**src/rtl/arb_pkg.sv**
```systemverilog
// Shared types and helpers for the round-robin mux arbiter family:
// FSM state enum, requester indices and the circular priority pick.
package arb_pkg;

    typedef enum logic {
        ST_IDLE  = 1'b0,
        ST_GRANT = 1'b1
    } arb_state_t;

    localparam logic [1:0] REQ_A = 2'd0;
    localparam logic [1:0] REQ_B = 2'd1;
    localparam logic [1:0] REQ_C = 2'd2;
    localparam logic [1:0] REQ_D = 2'd3;

    // Returns {found, idx}: first set bit of req searching upward from last+1, wrapping.
    function automatic logic [2:0] rr_pick(input logic [3:0] req, input logic [1:0] last);
        logic [1:0] idx;
        logic [2:0] res;
        res = 3'b000;
        for (int i = 1; i <= 4; i++) begin
            idx = last + 2'(i);
            if (!res[2] && req[idx]) begin
                res = {1'b1, idx};
            end
        end
        return res;
    endfunction

    function automatic logic [3:0] onehot4(input logic [1:0] idx);
        return 4'b0001 << idx;
    endfunction

endpackage

```
**src/rtl/rr_mux_arbiter_if.sv**
```systemverilog
// Requester/consumer bundle of the shared 4:1 mux: request lines and data in,
// grant, select, enable, muxed data and busy out.
interface rr_mux_arbiter_if #(
    parameter int DATA_W = 1
);
    logic [3:0]        req;
    logic [DATA_W-1:0] a;
    logic [DATA_W-1:0] b;
    logic [DATA_W-1:0] c;
    logic [DATA_W-1:0] d;
    logic [3:0]        gnt;
    logic [1:0]        se;
    logic              en;
    logic [DATA_W-1:0] y;
    logic              busy;

    modport master (
        output req, a, b, c, d,
        input  gnt, se, en, y, busy
    );

    modport slave (
        input  req, a, b, c, d,
        output gnt, se, en, y, busy
    );
endinterface

```
**src/rtl/rr_pick4.sv**
```systemverilog
// Combinational circular priority encoder over four request lines,
// starting the search just after the last owner.
module rr_pick4
    import arb_pkg::*;
(
    input  logic [3:0] i_req,
    input  logic [1:0] i_last,
    output logic       o_found,
    output logic [1:0] o_idx
);

    logic [2:0] w_pick;

    assign w_pick  = rr_pick(i_req, i_last);
    assign o_found = w_pick[2];
    assign o_idx   = w_pick[1:0];

endmodule

```
**src/rtl/rr_mux_arbiter.sv**
```systemverilog
// Round-robin arbiter driving a shared 4:1 data mux with registered grant/select/enable.
// Optional per-owner grant limit enabled by defining ARB_HOLD_LIMIT_EN (limit = MAX_HOLD cycles).
module rr_mux_arbiter
    import arb_pkg::*;
#(
    parameter int DATA_W   = 1,
    parameter int MAX_HOLD = 8
) (
    input  logic              clk,
    input  logic              rst_n,
    rr_mux_arbiter_if.slave   bus
);

    arb_state_t        r_state;
    logic [3:0]        r_gnt;
    logic [1:0]        r_se;
    logic              r_en;
    logic [1:0]        r_last;

    logic [3:0]        w_pick_req;
    logic [1:0]        w_pick_last;
    logic              w_found;
    logic [1:0]        w_idx;
    logic [3:0]        w_others;
    logic              w_force;
    logic              w_rotate;
    logic [DATA_W-1:0] w_y;

    // While granted, the owner is masked out so a forced rotation cannot re-pick it.
    assign w_others    = bus.req & ~r_gnt;
    assign w_pick_req  = (r_state == ST_IDLE) ? bus.req : w_others;
    assign w_pick_last = (r_state == ST_IDLE) ? r_last : r_se;

    rr_pick4 u_pick (
        .i_req   (w_pick_req),
        .i_last  (w_pick_last),
        .o_found (w_found),
        .o_idx   (w_idx)
    );

`ifdef ARB_HOLD_LIMIT_EN
    localparam int HC_W = (MAX_HOLD > 2) ? $clog2(MAX_HOLD) : 1;
    localparam logic [HC_W-1:0] HOLD_TOP = HC_W'(MAX_HOLD - 1);

    logic [HC_W-1:0] r_hold;

    assign w_force = (r_hold == HOLD_TOP) && (|w_others);

    always_ff @(posedge clk) begin
        if (!rst_n) begin
            r_hold <= '0;
        end else if (r_state == ST_IDLE || w_rotate) begin
            r_hold <= '0;
        end else if (r_hold != HOLD_TOP) begin
            r_hold <= r_hold + 1'b1;
        end
    end
`else
    assign w_force = 1'b0;
`endif

    assign w_rotate = !bus.req[r_se] || w_force;

    always_ff @(posedge clk) begin
        if (!rst_n) begin
            r_state <= ST_IDLE;
            r_gnt   <= 4'b0000;
            r_se    <= 2'b00;
            r_en    <= 1'b0;
            r_last  <= REQ_D;
        end else begin
            case (r_state)
                ST_IDLE: begin
                    if (w_found) begin
                        r_state <= ST_GRANT;
                        r_gnt   <= onehot4(w_idx);
                        r_se    <= w_idx;
                        r_en    <= 1'b1;
                    end
                end
                ST_GRANT: begin
                    if (w_rotate) begin
                        r_last <= r_se;
                        if (w_found) begin
                            r_gnt <= onehot4(w_idx);
                            r_se  <= w_idx;
                        end else begin
                            r_state <= ST_IDLE;
                            r_gnt   <= 4'b0000;
                            r_se    <= 2'b00;
                            r_en    <= 1'b0;
                        end
                    end
                end
                default: begin
                    r_state <= ST_IDLE;
                    r_gnt   <= 4'b0000;
                    r_se    <= 2'b00;
                    r_en    <= 1'b0;
                end
            endcase
        end
    end

    always_comb begin
        w_y = '0;
        if (r_en) begin
            case (r_se)
                REQ_A:   w_y = bus.a;
                REQ_B:   w_y = bus.b;
                REQ_C:   w_y = bus.c;
                REQ_D:   w_y = bus.d;
                default: w_y = '0;
            endcase
        end
    end

    assign bus.gnt  = r_gnt;
    assign bus.se   = r_se;
    assign bus.en   = r_en;
    assign bus.busy = r_en;
    assign bus.y    = w_y;

endmodule

```
**src/flat_wrapper.sv**
```systemverilog
// flat-port wrapper written by rule: the top's interface ports become plain ports
module rr_mux_arbiter_flat import arb_pkg::*;
#(
    parameter int DATA_W   = 1,
    parameter int MAX_HOLD = 8
)
  (clk, rst_n, bus_req, bus_a, bus_b, bus_c, bus_d, bus_gnt, bus_se, bus_en, bus_y, bus_busy);
  rr_mux_arbiter_if #(.DATA_W(DATA_W)) bus_i ();
  input  logic clk;
  input  logic rst_n;
  input wire logic [$bits(bus_i.req)-1:0] bus_req;
  input wire logic [$bits(bus_i.a)-1:0] bus_a;
  input wire logic [$bits(bus_i.b)-1:0] bus_b;
  input wire logic [$bits(bus_i.c)-1:0] bus_c;
  input wire logic [$bits(bus_i.d)-1:0] bus_d;
  output wire logic [$bits(bus_i.gnt)-1:0] bus_gnt;
  output wire logic [$bits(bus_i.se)-1:0] bus_se;
  output wire logic [$bits(bus_i.en)-1:0] bus_en;
  output wire logic [$bits(bus_i.y)-1:0] bus_y;
  output wire logic [$bits(bus_i.busy)-1:0] bus_busy;
  assign bus_i.req = bus_req;
  assign bus_i.a = bus_a;
  assign bus_i.b = bus_b;
  assign bus_i.c = bus_c;
  assign bus_i.d = bus_d;
  assign bus_gnt = bus_i.gnt;
  assign bus_se = bus_i.se;
  assign bus_en = bus_i.en;
  assign bus_y = bus_i.y;
  assign bus_busy = bus_i.busy;
  rr_mux_arbiter #(.DATA_W(DATA_W), .MAX_HOLD(MAX_HOLD)) u_core (.clk(clk), .rst_n(rst_n), .bus(bus_i));
endmodule
```
**config.mk**
```make
export PLATFORM = ihp-sg13g2
export DESIGN_NAME = rr_mux_arbiter_flat
export DESIGN_NICKNAME = d
export VERILOG_FILES = /design/src/rtl/arb_pkg.sv /design/src/rtl/rr_mux_arbiter_if.sv /design/src/rtl/rr_pick4.sv /design/src/rtl/rr_mux_arbiter.sv /design/src/flat_wrapper.sv
export SDC_FILE = /design/constraint.sdc
export NUM_CORES = 1
export LEC_CHECK = 0
export BUFFER_PORTS_ARGS = -buffer_cell sg13g2_buf_2
export CAP_MARGIN = 20
export CORE_AREA = 18 18 81 84
export CTS_CLUSTER_SIZE = 7
export DETAILED_ROUTE_END_ITERATION = 10
export DIE_AREA = 0 0 99 102
export GPL_TIMING_DRIVEN = 0
export PLACE_DENSITY = 0.51
export SYNTH_ARGS = -nofsm -noshare
export SYNTH_HDL_FRONTEND = slang
export SYNTH_SLANG_ARGS = --single-unit
```
**constraint.sdc**
```tcl
create_clock -name clk -period 1.31 [get_ports clk]
set_input_delay 0.0655 -clock clk [delete_from_list [all_inputs] [get_ports clk]]
set_output_delay 0.0655 -clock clk [all_outputs]
set_load 0.02 [all_outputs]
```
Yosys cells after proc, flatten, opt, wreduce, memory -nomap -nowiden
Cells that the tools add are included.

word-level totals
  register bits after elaboration = 10
  input bits = 10
  output and inout bits = 9
  logic and storage cells = 67

cells by class
  add/subtract/negate cells = 3
  order comparisons = 5
  equality and inequality tests = 6
  shifts and indexed selects = 1
  mux-type cells = 33
  bitwise logic cells = 4
  reduce and logical (&&, ||, !) cells = 10

operator list
  cell                                                                           count
  4-bit 2-to-1 mux                                                               4
  2-bit by 3-bit less-than comparator with 1-bit output (second input constant)  5
  3-bit 2-to-1 mux                                                               4
  1-bit 2-to-1 mux                                                               11
  1-bit binary-select mux with 2-bit select                                      5
  2-bit 2-to-1 mux                                                               4
  4-bit one-hot mux with 2 select lines                                          1
  2-bit != test (second input constant)                                          3
  2-bit adder (second input constant)                                            2
  4-bit bitwise AND                                                              1
  2-bit == test (second input constant)                                          2
  4-bit NOT                                                                      1
  1-bit one-hot mux with 2 select lines                                          2
  1-bit one-hot mux with 4 select lines                                          1
  2-bit one-hot mux with 2 select lines                                          1
  2-bit AND reduction                                                            2
  1-bit by 2-bit left shift with 4-bit output (first input constant)             1
  1-bit logical AND                                                              3
  1-bit zero test                                                                3
  3-bit AND reduction                                                            1
  2-bit by 1-bit adder with 2-bit output (second input constant)                 1
  2-bit by 1-bit == test with 1-bit output (second input constant)               1
  2-bit zero test                                                                1
  1-bit NOT                                                                      2

Logic depth before layout (Yosys ltp)
Gate-level depths: netlist of the first run.

  word-level depth = 19
  mapped depth = 8
  depth with buffers taken out = 6

Hierarchy
Synthesis of the first run repeated with hierarchy kept, for this count alone.

unflattened totals
  cells, all modules = 84
  area total of the unflattened synthesis = 1268.2 um^2

by module, submodules not included
  module          instances  cells each  area each (um^2)  seq. area each (um^2)
  rr_mux_arbiter  1          69          1119.4            489.9
  rr_pick4        1          15          148.7             0.0

Worst setup path after synthesis of the first run
Ideal clock, no wire load.

  kind = register -> register
  start = reg u_core.r_se[1] (netlist: u_core.bus.se[1])
  end = reg u_core.r_se[0] (netlist: u_core.bus.se[0])
  library setup time = 0.117 ns
  arrival = 1.125 ns
  required time = 1.193 ns
  slack = 0.067 ns
  stages on the path, launching flop included = 8
  buffers on the path = 1
  clock period less this slack = 1.243 ns
  cell sequence = dfrbpq_1 -> mux4_1 -> and2_1 -> a21o_1 -> buf_8 -> inv_4 -> mux2_1 -> and2_1

on the way
  word-level cells in the longest chain between the ends = 17
  elaborated cells between the ends (all ways) = 31
  classes of those cells = add/sub (3); eq/ne (2); mux (19); reduce/logical (7)

ends and longest elaborated chain
  item                                       line                  text
  start, declared                            rr_mux_arbiter.sv:16  logic [1:0] r_se;
  start signal, assigned                     rr_mux_arbiter.sv:77  r_se <= w_idx;
  start signal, assigned                     rr_mux_arbiter.sv:86  r_se <= w_idx;
  2-bit 2-to-1 mux                           rr_mux_arbiter.sv:32  assign w_pick_last = (r_state == ST_IDLE) ? r_last : r_se;
  2-bit by 1-bit adder with 2-bit output     arb_pkg.sv:21         idx = last + 2'(i);
  1-bit binary-select mux with 2-bit select  arb_pkg.sv:22         if (!res[2] && req[idx]) begin
  1-bit 2-to-1 mux (implied by the code)     arb_pkg.sv:22
  3-bit 2-to-1 mux                           arb_pkg.sv:22
  1-bit zero test                            arb_pkg.sv:22
  1-bit logical AND                          arb_pkg.sv:22
  3-bit 2-to-1 mux                           arb_pkg.sv:22
  1-bit zero test                            arb_pkg.sv:22
  1-bit logical AND                          arb_pkg.sv:22
  3-bit 2-to-1 mux                           arb_pkg.sv:22
  1-bit zero test                            arb_pkg.sv:22
  1-bit logical AND                          arb_pkg.sv:22
  3-bit 2-to-1 mux                           arb_pkg.sv:22
  2-bit 2-to-1 mux                           rr_mux_arbiter.sv:84  if (w_found) begin
  2-bit 2-to-1 mux                           rr_mux_arbiter.sv:82  if (w_rotate) begin
  2-bit one-hot mux with 2 select lines      rr_mux_arbiter.sv:72  case (r_state)

Parallel ways exist; a longest one is shown, timed or not. The select of a mux whose other input is x is not followed.
A chain may end at the register's enable or synchronous reset.

Worst setup path after layout of the first run
  start = reg u_core.r_se[0] (netlist: u_core.bus.se[0])
  end = reg u_core.r_gnt[2] (netlist: u_core.bus.gnt[2])

on the way
  word-level cells in the longest chain between the ends = 18
  elaborated cells between the ends (all ways) = 32
  classes of those cells = add/sub (3); eq/ne (2); shift (1); mux (19); reduce/logical (7)

ends and longest elaborated chain
  item                                         line                  text
  2-bit 2-to-1 mux                             rr_mux_arbiter.sv:32
  2-bit by 1-bit adder with 2-bit output       arb_pkg.sv:21
  1-bit binary-select mux with 2-bit select    arb_pkg.sv:22
  1-bit 2-to-1 mux (implied by the code)       arb_pkg.sv:22
  3-bit 2-to-1 mux                             arb_pkg.sv:22
  1-bit zero test                              arb_pkg.sv:22
  1-bit logical AND                            arb_pkg.sv:22
  3-bit 2-to-1 mux                             arb_pkg.sv:22
  (+2 left out)                                --
  3-bit 2-to-1 mux                             arb_pkg.sv:22
  1-bit zero test                              arb_pkg.sv:22
  1-bit logical AND                            arb_pkg.sv:22
  3-bit 2-to-1 mux                             arb_pkg.sv:22
  1-bit by 2-bit left shift with 4-bit output  arb_pkg.sv:30         return 4'b0001 << idx;
  4-bit 2-to-1 mux                             rr_mux_arbiter.sv:84
  4-bit 2-to-1 mux                             rr_mux_arbiter.sv:82
  4-bit one-hot mux with 2 select lines        rr_mux_arbiter.sv:72
  end signal, assigned                         rr_mux_arbiter.sv:76  r_gnt <= onehot4(w_idx);
  end signal, assigned                         rr_mux_arbiter.sv:85  r_gnt <= onehot4(w_idx);
  end, declared                                rr_mux_arbiter.sv:15  logic [3:0] r_gnt;

Parallel ways exist; a longest one is shown, timed or not. The select of a mux whose other input is x is not followed.

==> results of run 1 <==
power by group through the flow:
stage	Sequential (µW)	Combinational, µW	Clock (µW)
final	493	317	110
after global routing	498	346	133
after CTS	491	300	116
after detailed placement	499	293	0
after global placement	498	288	0
after floorplan	508	197	0
per-stage QoR:
| stage | hold slack [ps] | setup TNS (ps) | instance area (µm²) | utilization (%) |
|---|---|---|---|---|
| detailed placement | 285 | -591 | 1600 | 40.0 |
| CTS | 104 | 0 | 1650 | 41.2 |
| finish | 106 | 0 | 1710 | 42.6 |
| global placement | 292 | 0 | 1590 | 39.6 |
| floorplan | 188 | 0 | 1420 | - |
| global route | 93.0 | 0 | 1710 | 42.6 |
cells in the final DEF, fill, tap and decap left out:
cell type,count
nand3_1,7
buf_1,8
and2_1,7
buf_8,4
inv_4,1
dfrbpq_2,2
nor3_1,1
nand2_2,1
tiehi,10
inv_1,4
a21o_2,1
a21oi_1,5
nor2b_1,4
nand2b_2,1
nor2_1,4
or2_2,1
or2_1,3
nand3b_1,1
o21ai_1,12
buf_2,23
inv_2,1
mux2_1,2
mux4_1,2
a221oi_1,4
a22oi_1,2
nand2b_1,3
dfrbpq_1,8
a21o_1,2
nand2_1,7
registers in the layout (all words and copies together) (netlist names):
register         count
u_core.bus.busy      1
u_core.bus.se        2
u_core.r_last        2
u_core.bus.gnt       4
u_core.r_state       1
what timing repair did:
action / CTS / global route
setup endpoints to repair: 6 / 7
pin swaps: 2 / 4
setup buffers: 2 / 5
gates resized for setup: 3 / 5
hold buffers: 0 / 0
kinds of logic after synthesis:
logic type,synth area share (%)
other,0.534
AOI/OAI and AO/OA,20.0
DFF,36.1
buffers and inverters,9.21
muxes,8.28
and+or+nand+nor,25.9
final cells by class:
type,count,area (µm²)
tie,10,72.6
inverter,6,39.9
clock buffer,3,27.2
buffer,5,85.3
multi-input combinational,70,742
sequential,10,494
fill,259,2300
timing repair buffer,27,249
final timing paths:
check | start | to | cells past startpoint
max reg2reg | u_core.bus.se[0]$_SDFFE_PN0P_ | u_core.bus.gnt[2]$_SDFFE_PN0P_ | 9
min | rst_n | u_core.bus.gnt[0]$_SDFFE_PN0P_ | 3
min reg2reg | u_core.bus.gnt[2]$_SDFFE_PN0P_ | u_core.bus.gnt[2]$_SDFFE_PN0P_ | 2
max | u_core.bus.se[0]$_SDFFE_PN0P_ | u_core.bus.gnt[2]$_SDFFE_PN0P_ | 9
worst register-to-register path: cells and delay by family, from the launching register on:
family	cells	stage delay [ps]
AND/OR/NAND/NOR	2	220
buffers and inverters	3	280
flip-flops	1	210
AO/OA/AOI/OAI	4	360
per-layer routing:
metal | global-route usage [%] | up-vias | part of all wire, %
Metal1 | - | 400 | -
Metal2 | 10.6 | 335 | 54
Metal3 | 6.32 | 19 | 44
Metal4 | 0.235 | 0 | 2.5
Metal5 | 0 | - | 0
==> run metrics, run 1 <==
status finished clean; Peak VDD IR approximately 0.0055 V; wl on Metal2 roughly 1.5 mm; die area 0.0101 mm²; Synth Flop Type dfrbpq_1; WL/cell 21.9 µm; FF-to-FF setup slack 100 ps; Finish-stage setup viols 0; diode count 0; Final Wtd Congestion roughly 0.48; crit-path cells buf_8 > nand2b_2 > o21ai_1 > buf_1 > a221oi_1 > o21ai_1 > buf_2 > or2_2 > o21ai_1; Max-cap violations 0; final WL 2.87 mm; Clock Power Share a little under an eighth; number of port buffers 18; Synth top cells by count o21ai_1 (12), dfrbpq_1 (10), nand2_1 (8), and2_1 (7), nand3_1 (7); starting DRC count in detailed routing 62; worst-case clock skew between 3 and 4 ps; layout cell share with drive strength beyond 1 between 20% and 30%; std cell rows 17; Metal3 wire len ~1.3 mm; Least-Margin Pin Slew roughly 200 ps; Critical Path Most Common Cell o21ai_1; Final Max Tran Viols 0; top-count cell post-synth o21ai_1; relative slew slack 92.0%; startpoint type of the worst setup path flop; Initial Util about a third; post-detailed-route via-to-cell ratio 5.76; DIE HEIGHT 102 µm; Seq pwr share a little over half; GRT Util Overall 4.18%; Clock transition at path regs about 60 ps; I/O pin count 19; crit share post-route 92.0%; sequential fraction of the synthesis area between 30% and 40%; Int Power just under 700 µW; DRT Pass-1 Iters 4; Non-Filler Instances roughly 130; total gr overflow 0; power after layout 920 µW; Synth top area share 36.1%; Max FO, Critical Path 7; placed cell count about 120; worst setup path class flop to flop; crit-path max cell delay between 200 and 250 ps; global-route wire length before repair about 4.6 mm; vias in the first global route 767; Layout area overhead 25.8%; Final nets approximately 140; DP HPWL approximately 2.2 mm; leading area contributor after synthesis dfrbpq_1; Buf+Inv Stages, Crit Path 3; post-layout min period approximately 1200 ps; H-Tree Level Count 1; vias post-DR about 750; largest net degree at the start of global routing 9; DR DRC count 0; CTS tree done; pre-CTS worst setup slack -140 ps; HP Class input port to flop; CP arrival around 1300 ps; clk root buf buf_2; NetSw 246 µW; Tap Cells 0; cts bufs inserted 3; fmax roughly 830 MHz; Final Hold Viols 0; Post-Syn Area per Cell 14.8 µm²; CTS sink cnt 10; fin worst setup slack 104 ps; Worst Path Required 1350 ps; Core Footprint ~0.004 mm²; PwrDens roughly 540 mW/mm²; combinational share of power between 30% and 40%; Pleak roughly 0.15 µW; post-route antenna net violation count 0; Unique masters post-synth 25; Syn Inst Count 92; Worst setup EP type flop; Crit path max-delay family compound AO/OA/AOI/OAI gates; most area-consuming cells after synthesis dfrbpq_1 (36%), o21ai_1 (8.0%), mux4_1 (5.6%); Sw Share a little over a quarter; Synth Cell Area around 0.0014 mm²; initial antenna violation count 0; CTS Buffer Depth 2; clock latency at the later pin of the worst-skew pair 160 ps; WL Metal4 slightly above 70 µm; chip width between 90 and 100 µm; RSZ-0062 raised after global routing false; synth warn 1; Yosys reg bits 10; Critical-path top delay cell dfrbpq_1; max-fanout violation count 0
(Power assumes the default switching activity.)
==> run 2, diff against run 1 <==
--- a/config.mk
+++ b/config.mk
@@ -7,10 +7,10 @@
 export LEC_CHECK = 0
 export BUFFER_PORTS_ARGS = -buffer_cell sg13g2_buf_2
 export CAP_MARGIN = 20
-export CORE_AREA = 18 18 81 84
+export CORE_AREA = 20 20 83 86
 export CTS_CLUSTER_SIZE = 7
 export DETAILED_ROUTE_END_ITERATION = 10
-export DIE_AREA = 0 0 99 102
+export DIE_AREA = 0 0 103 106
 export GPL_TIMING_DRIVEN = 0
 export PLACE_DENSITY = 0.51
 export SYNTH_ARGS = -nofsm -noshare
==> run metrics, run 2 (synthesis gave the netlist of run 1 again) <==
status finished clean; Buf+Inv Stages, Crit Path 4 (+1); final WL 2.86 mm (-0.28%); Crit path max-delay family compound AO/OA/AOI/OAI gates; DRT Pass-1 Iters 4 (unchanged); worst setup path class flop to flop; RSZ-0062 raised after global routing false; starting DRC count in detailed routing 50 (-19%); I/O pin count 19 (unchanged); chip width 103 µm (+4.0%); largest net degree at the start of global routing 9 (unchanged); relative slew slack 91.7% (-0.27 points); Critical-path top delay cell dfrbpq_2; most common cell after layout, fill and taps aside buf_2; Core Footprint 0.00377 mm² (-5.9%); Least-Margin Pin Slew 207 ps (+6.80 ps); CTS Buffer Depth 2 (unchanged); vias in the first global route 734 (-4.3%); Tap Cells 0 (unchanged); Initial Util 36.0% (+2.1 points); Final Wtd Congestion 0.516 (+8.2%); most frequent cells in the layout buf_2 (22), o21ai_1 (12), tiehi (10); H-Tree Level Count 1 (unchanged); DP HPWL 2.26 mm (+0.78%); clk root buf buf_2; std cell rows 16 (-1); total gr overflow 0 (unchanged); DR DRC count 0 (unchanged); Final Max Tran Viols 0 (unchanged); Layout area overhead 24.4%; CTS tree done; Clock transition at path regs 60 ps (about the same); Final Hold Viols 0 (unchanged); Worst setup EP type flop; number of flip-flops in the largest register 4 (unchanged); Worst Path Required 1350 ps (about the same); GRT Util Overall 3.94% (-0.24 points); WL/cell 22.2 µm (+1.3%); Max-cap violations 0 (unchanged); post-route antenna net violation count 0 (unchanged); fmax 834 MHz (+0.62%); clock latency at the later pin of the worst-skew pair 160 ps (about the same); startpoint type of the worst setup path flop; PwrDens 538 mW/mm² (about the same); Final nets 141 (-1.4%); worst-case clock skew 0.157 ps (-3.18 ps); max-fanout violation count 0 (unchanged); Max FO, Critical Path 7 (unchanged); DIE HEIGHT 106 µm (+3.9%); Pleak 0.137 µW (-9.9%); crit-path max cell delay 210 ps (about the same); HP Class input port to flop; vias post-DR 713 (-5.4%); diode count 0 (unchanged); crit-path cells buf_1 > inv_2 > a221oi_1 > a21o_1 > buf_8 > inv_4 > mux2_1 > and2_1; final core occ 44.8% (+2.2 points); number of port buffers 18 (unchanged); CP arrival 1240 ps (about the same); Hold Slack 116 ps (+10.0 ps); layout cell share with drive strength beyond 1 25.6% (-1.1 points); Finish-stage setup viols 0 (unchanged); Peak VDD IR 0.00244 V (-56%); post-detailed-route via-to-cell ratio 5.53 (-4.0%); initial antenna violation count 0 (unchanged); crit share post-route 91.5% (-0.57 points); cts bufs inserted 3 (unchanged); CTS sink cnt 10 (unchanged); die area 0.0109 mm² (+8.1%); global-route wire length before repair 4.62 mm (+0.15%); post-layout min period 1200 ps (-7.41 ps)
[run 2: cell types whose count changed in the layout (fill, tap and decap cells not counted)]
cell and delta:
a21o_2 -1, buf_1 -1, a21o_1 +1, buf_2 -1
[run 2: worst paths after layout]
check	startpoint	to	slack, ps	depth (start not counted)
max reg2reg	u_core.r_state$_SDFF_PN0_	u_core.bus.se[0]$_SDFFE_PN0P_	110	8
max	u_core.r_state$_SDFF_PN0_	u_core.bus.se[0]$_SDFFE_PN0P_	110	8
min	rst_n	u_core.bus.gnt[0]$_SDFFE_PN0P_	120	3
min reg2reg	u_core.bus.gnt[2]$_SDFFE_PN0P_	u_core.bus.gnt[2]$_SDFFE_PN0P_	310	2
[run 2: per-layer routing]
metal | part of all wire, % | routed length (µm) | GRT usage [%] | vias to the layer above
Metal2 | 54 | 1540 | 10.1 | 304
Metal5 | 0 | 0 | 0 | -
Metal4 | 1.4 | 39 | 0 | 0
Metal1 | - | - | - | 397
Metal3 | 45 | 1280 | 6.25 | 12
[run 2: timing repair]
action                                  4_1_cts  5_1_grt
endpoints found under the setup margin        6        6
setup buffers                                 2        3
hold buffers                                  0        0
pin swaps                                     1        5
resized for setup                             2        4
[run 2: worst register-to-register path, stage delays in order (launching register included)]
cell      delay [ps]
dfrbpq_2         210
buf_1             80
inv_2             70
a221oi_1         210
a21o_1           180
buf_8             90
inv_4             30
mux2_1           130
and2_1            90
[run 2: metrics by stage]
step | total power, µW | cells | setup WS (ps) | instance area, µm² | setup TNS, ps
global placement | 789 | 119 | 11.1 | 1590 | 0
floorplan | 705 | 101 | 67.5 | 1420 | 0
finish | 910 | 129 | 112 | 1690 | 0
CTS | 910 | 126 | 13.6 | 1650 | 0
detailed placement | 793 | 121 | -159 | 1600 | -584
global route | 963 | 129 | 10.7 | 1690 | 0
[run 2: cell type report]
type	count	area (µm²)
inverter	6	39.9
tie	10	72.6
buffer	5	85.3
timing repair buffer	25	232
multi-input combinational	70	740
clock buffer	3	27.2
sequential	10	494
fill	247	2080
[run 2: power breakdown]
part           internal, µW  total (µW)  switching (µW)
sequential              462         493            30.6
clock                  45.6         107            61.5
combinational           159         310             151
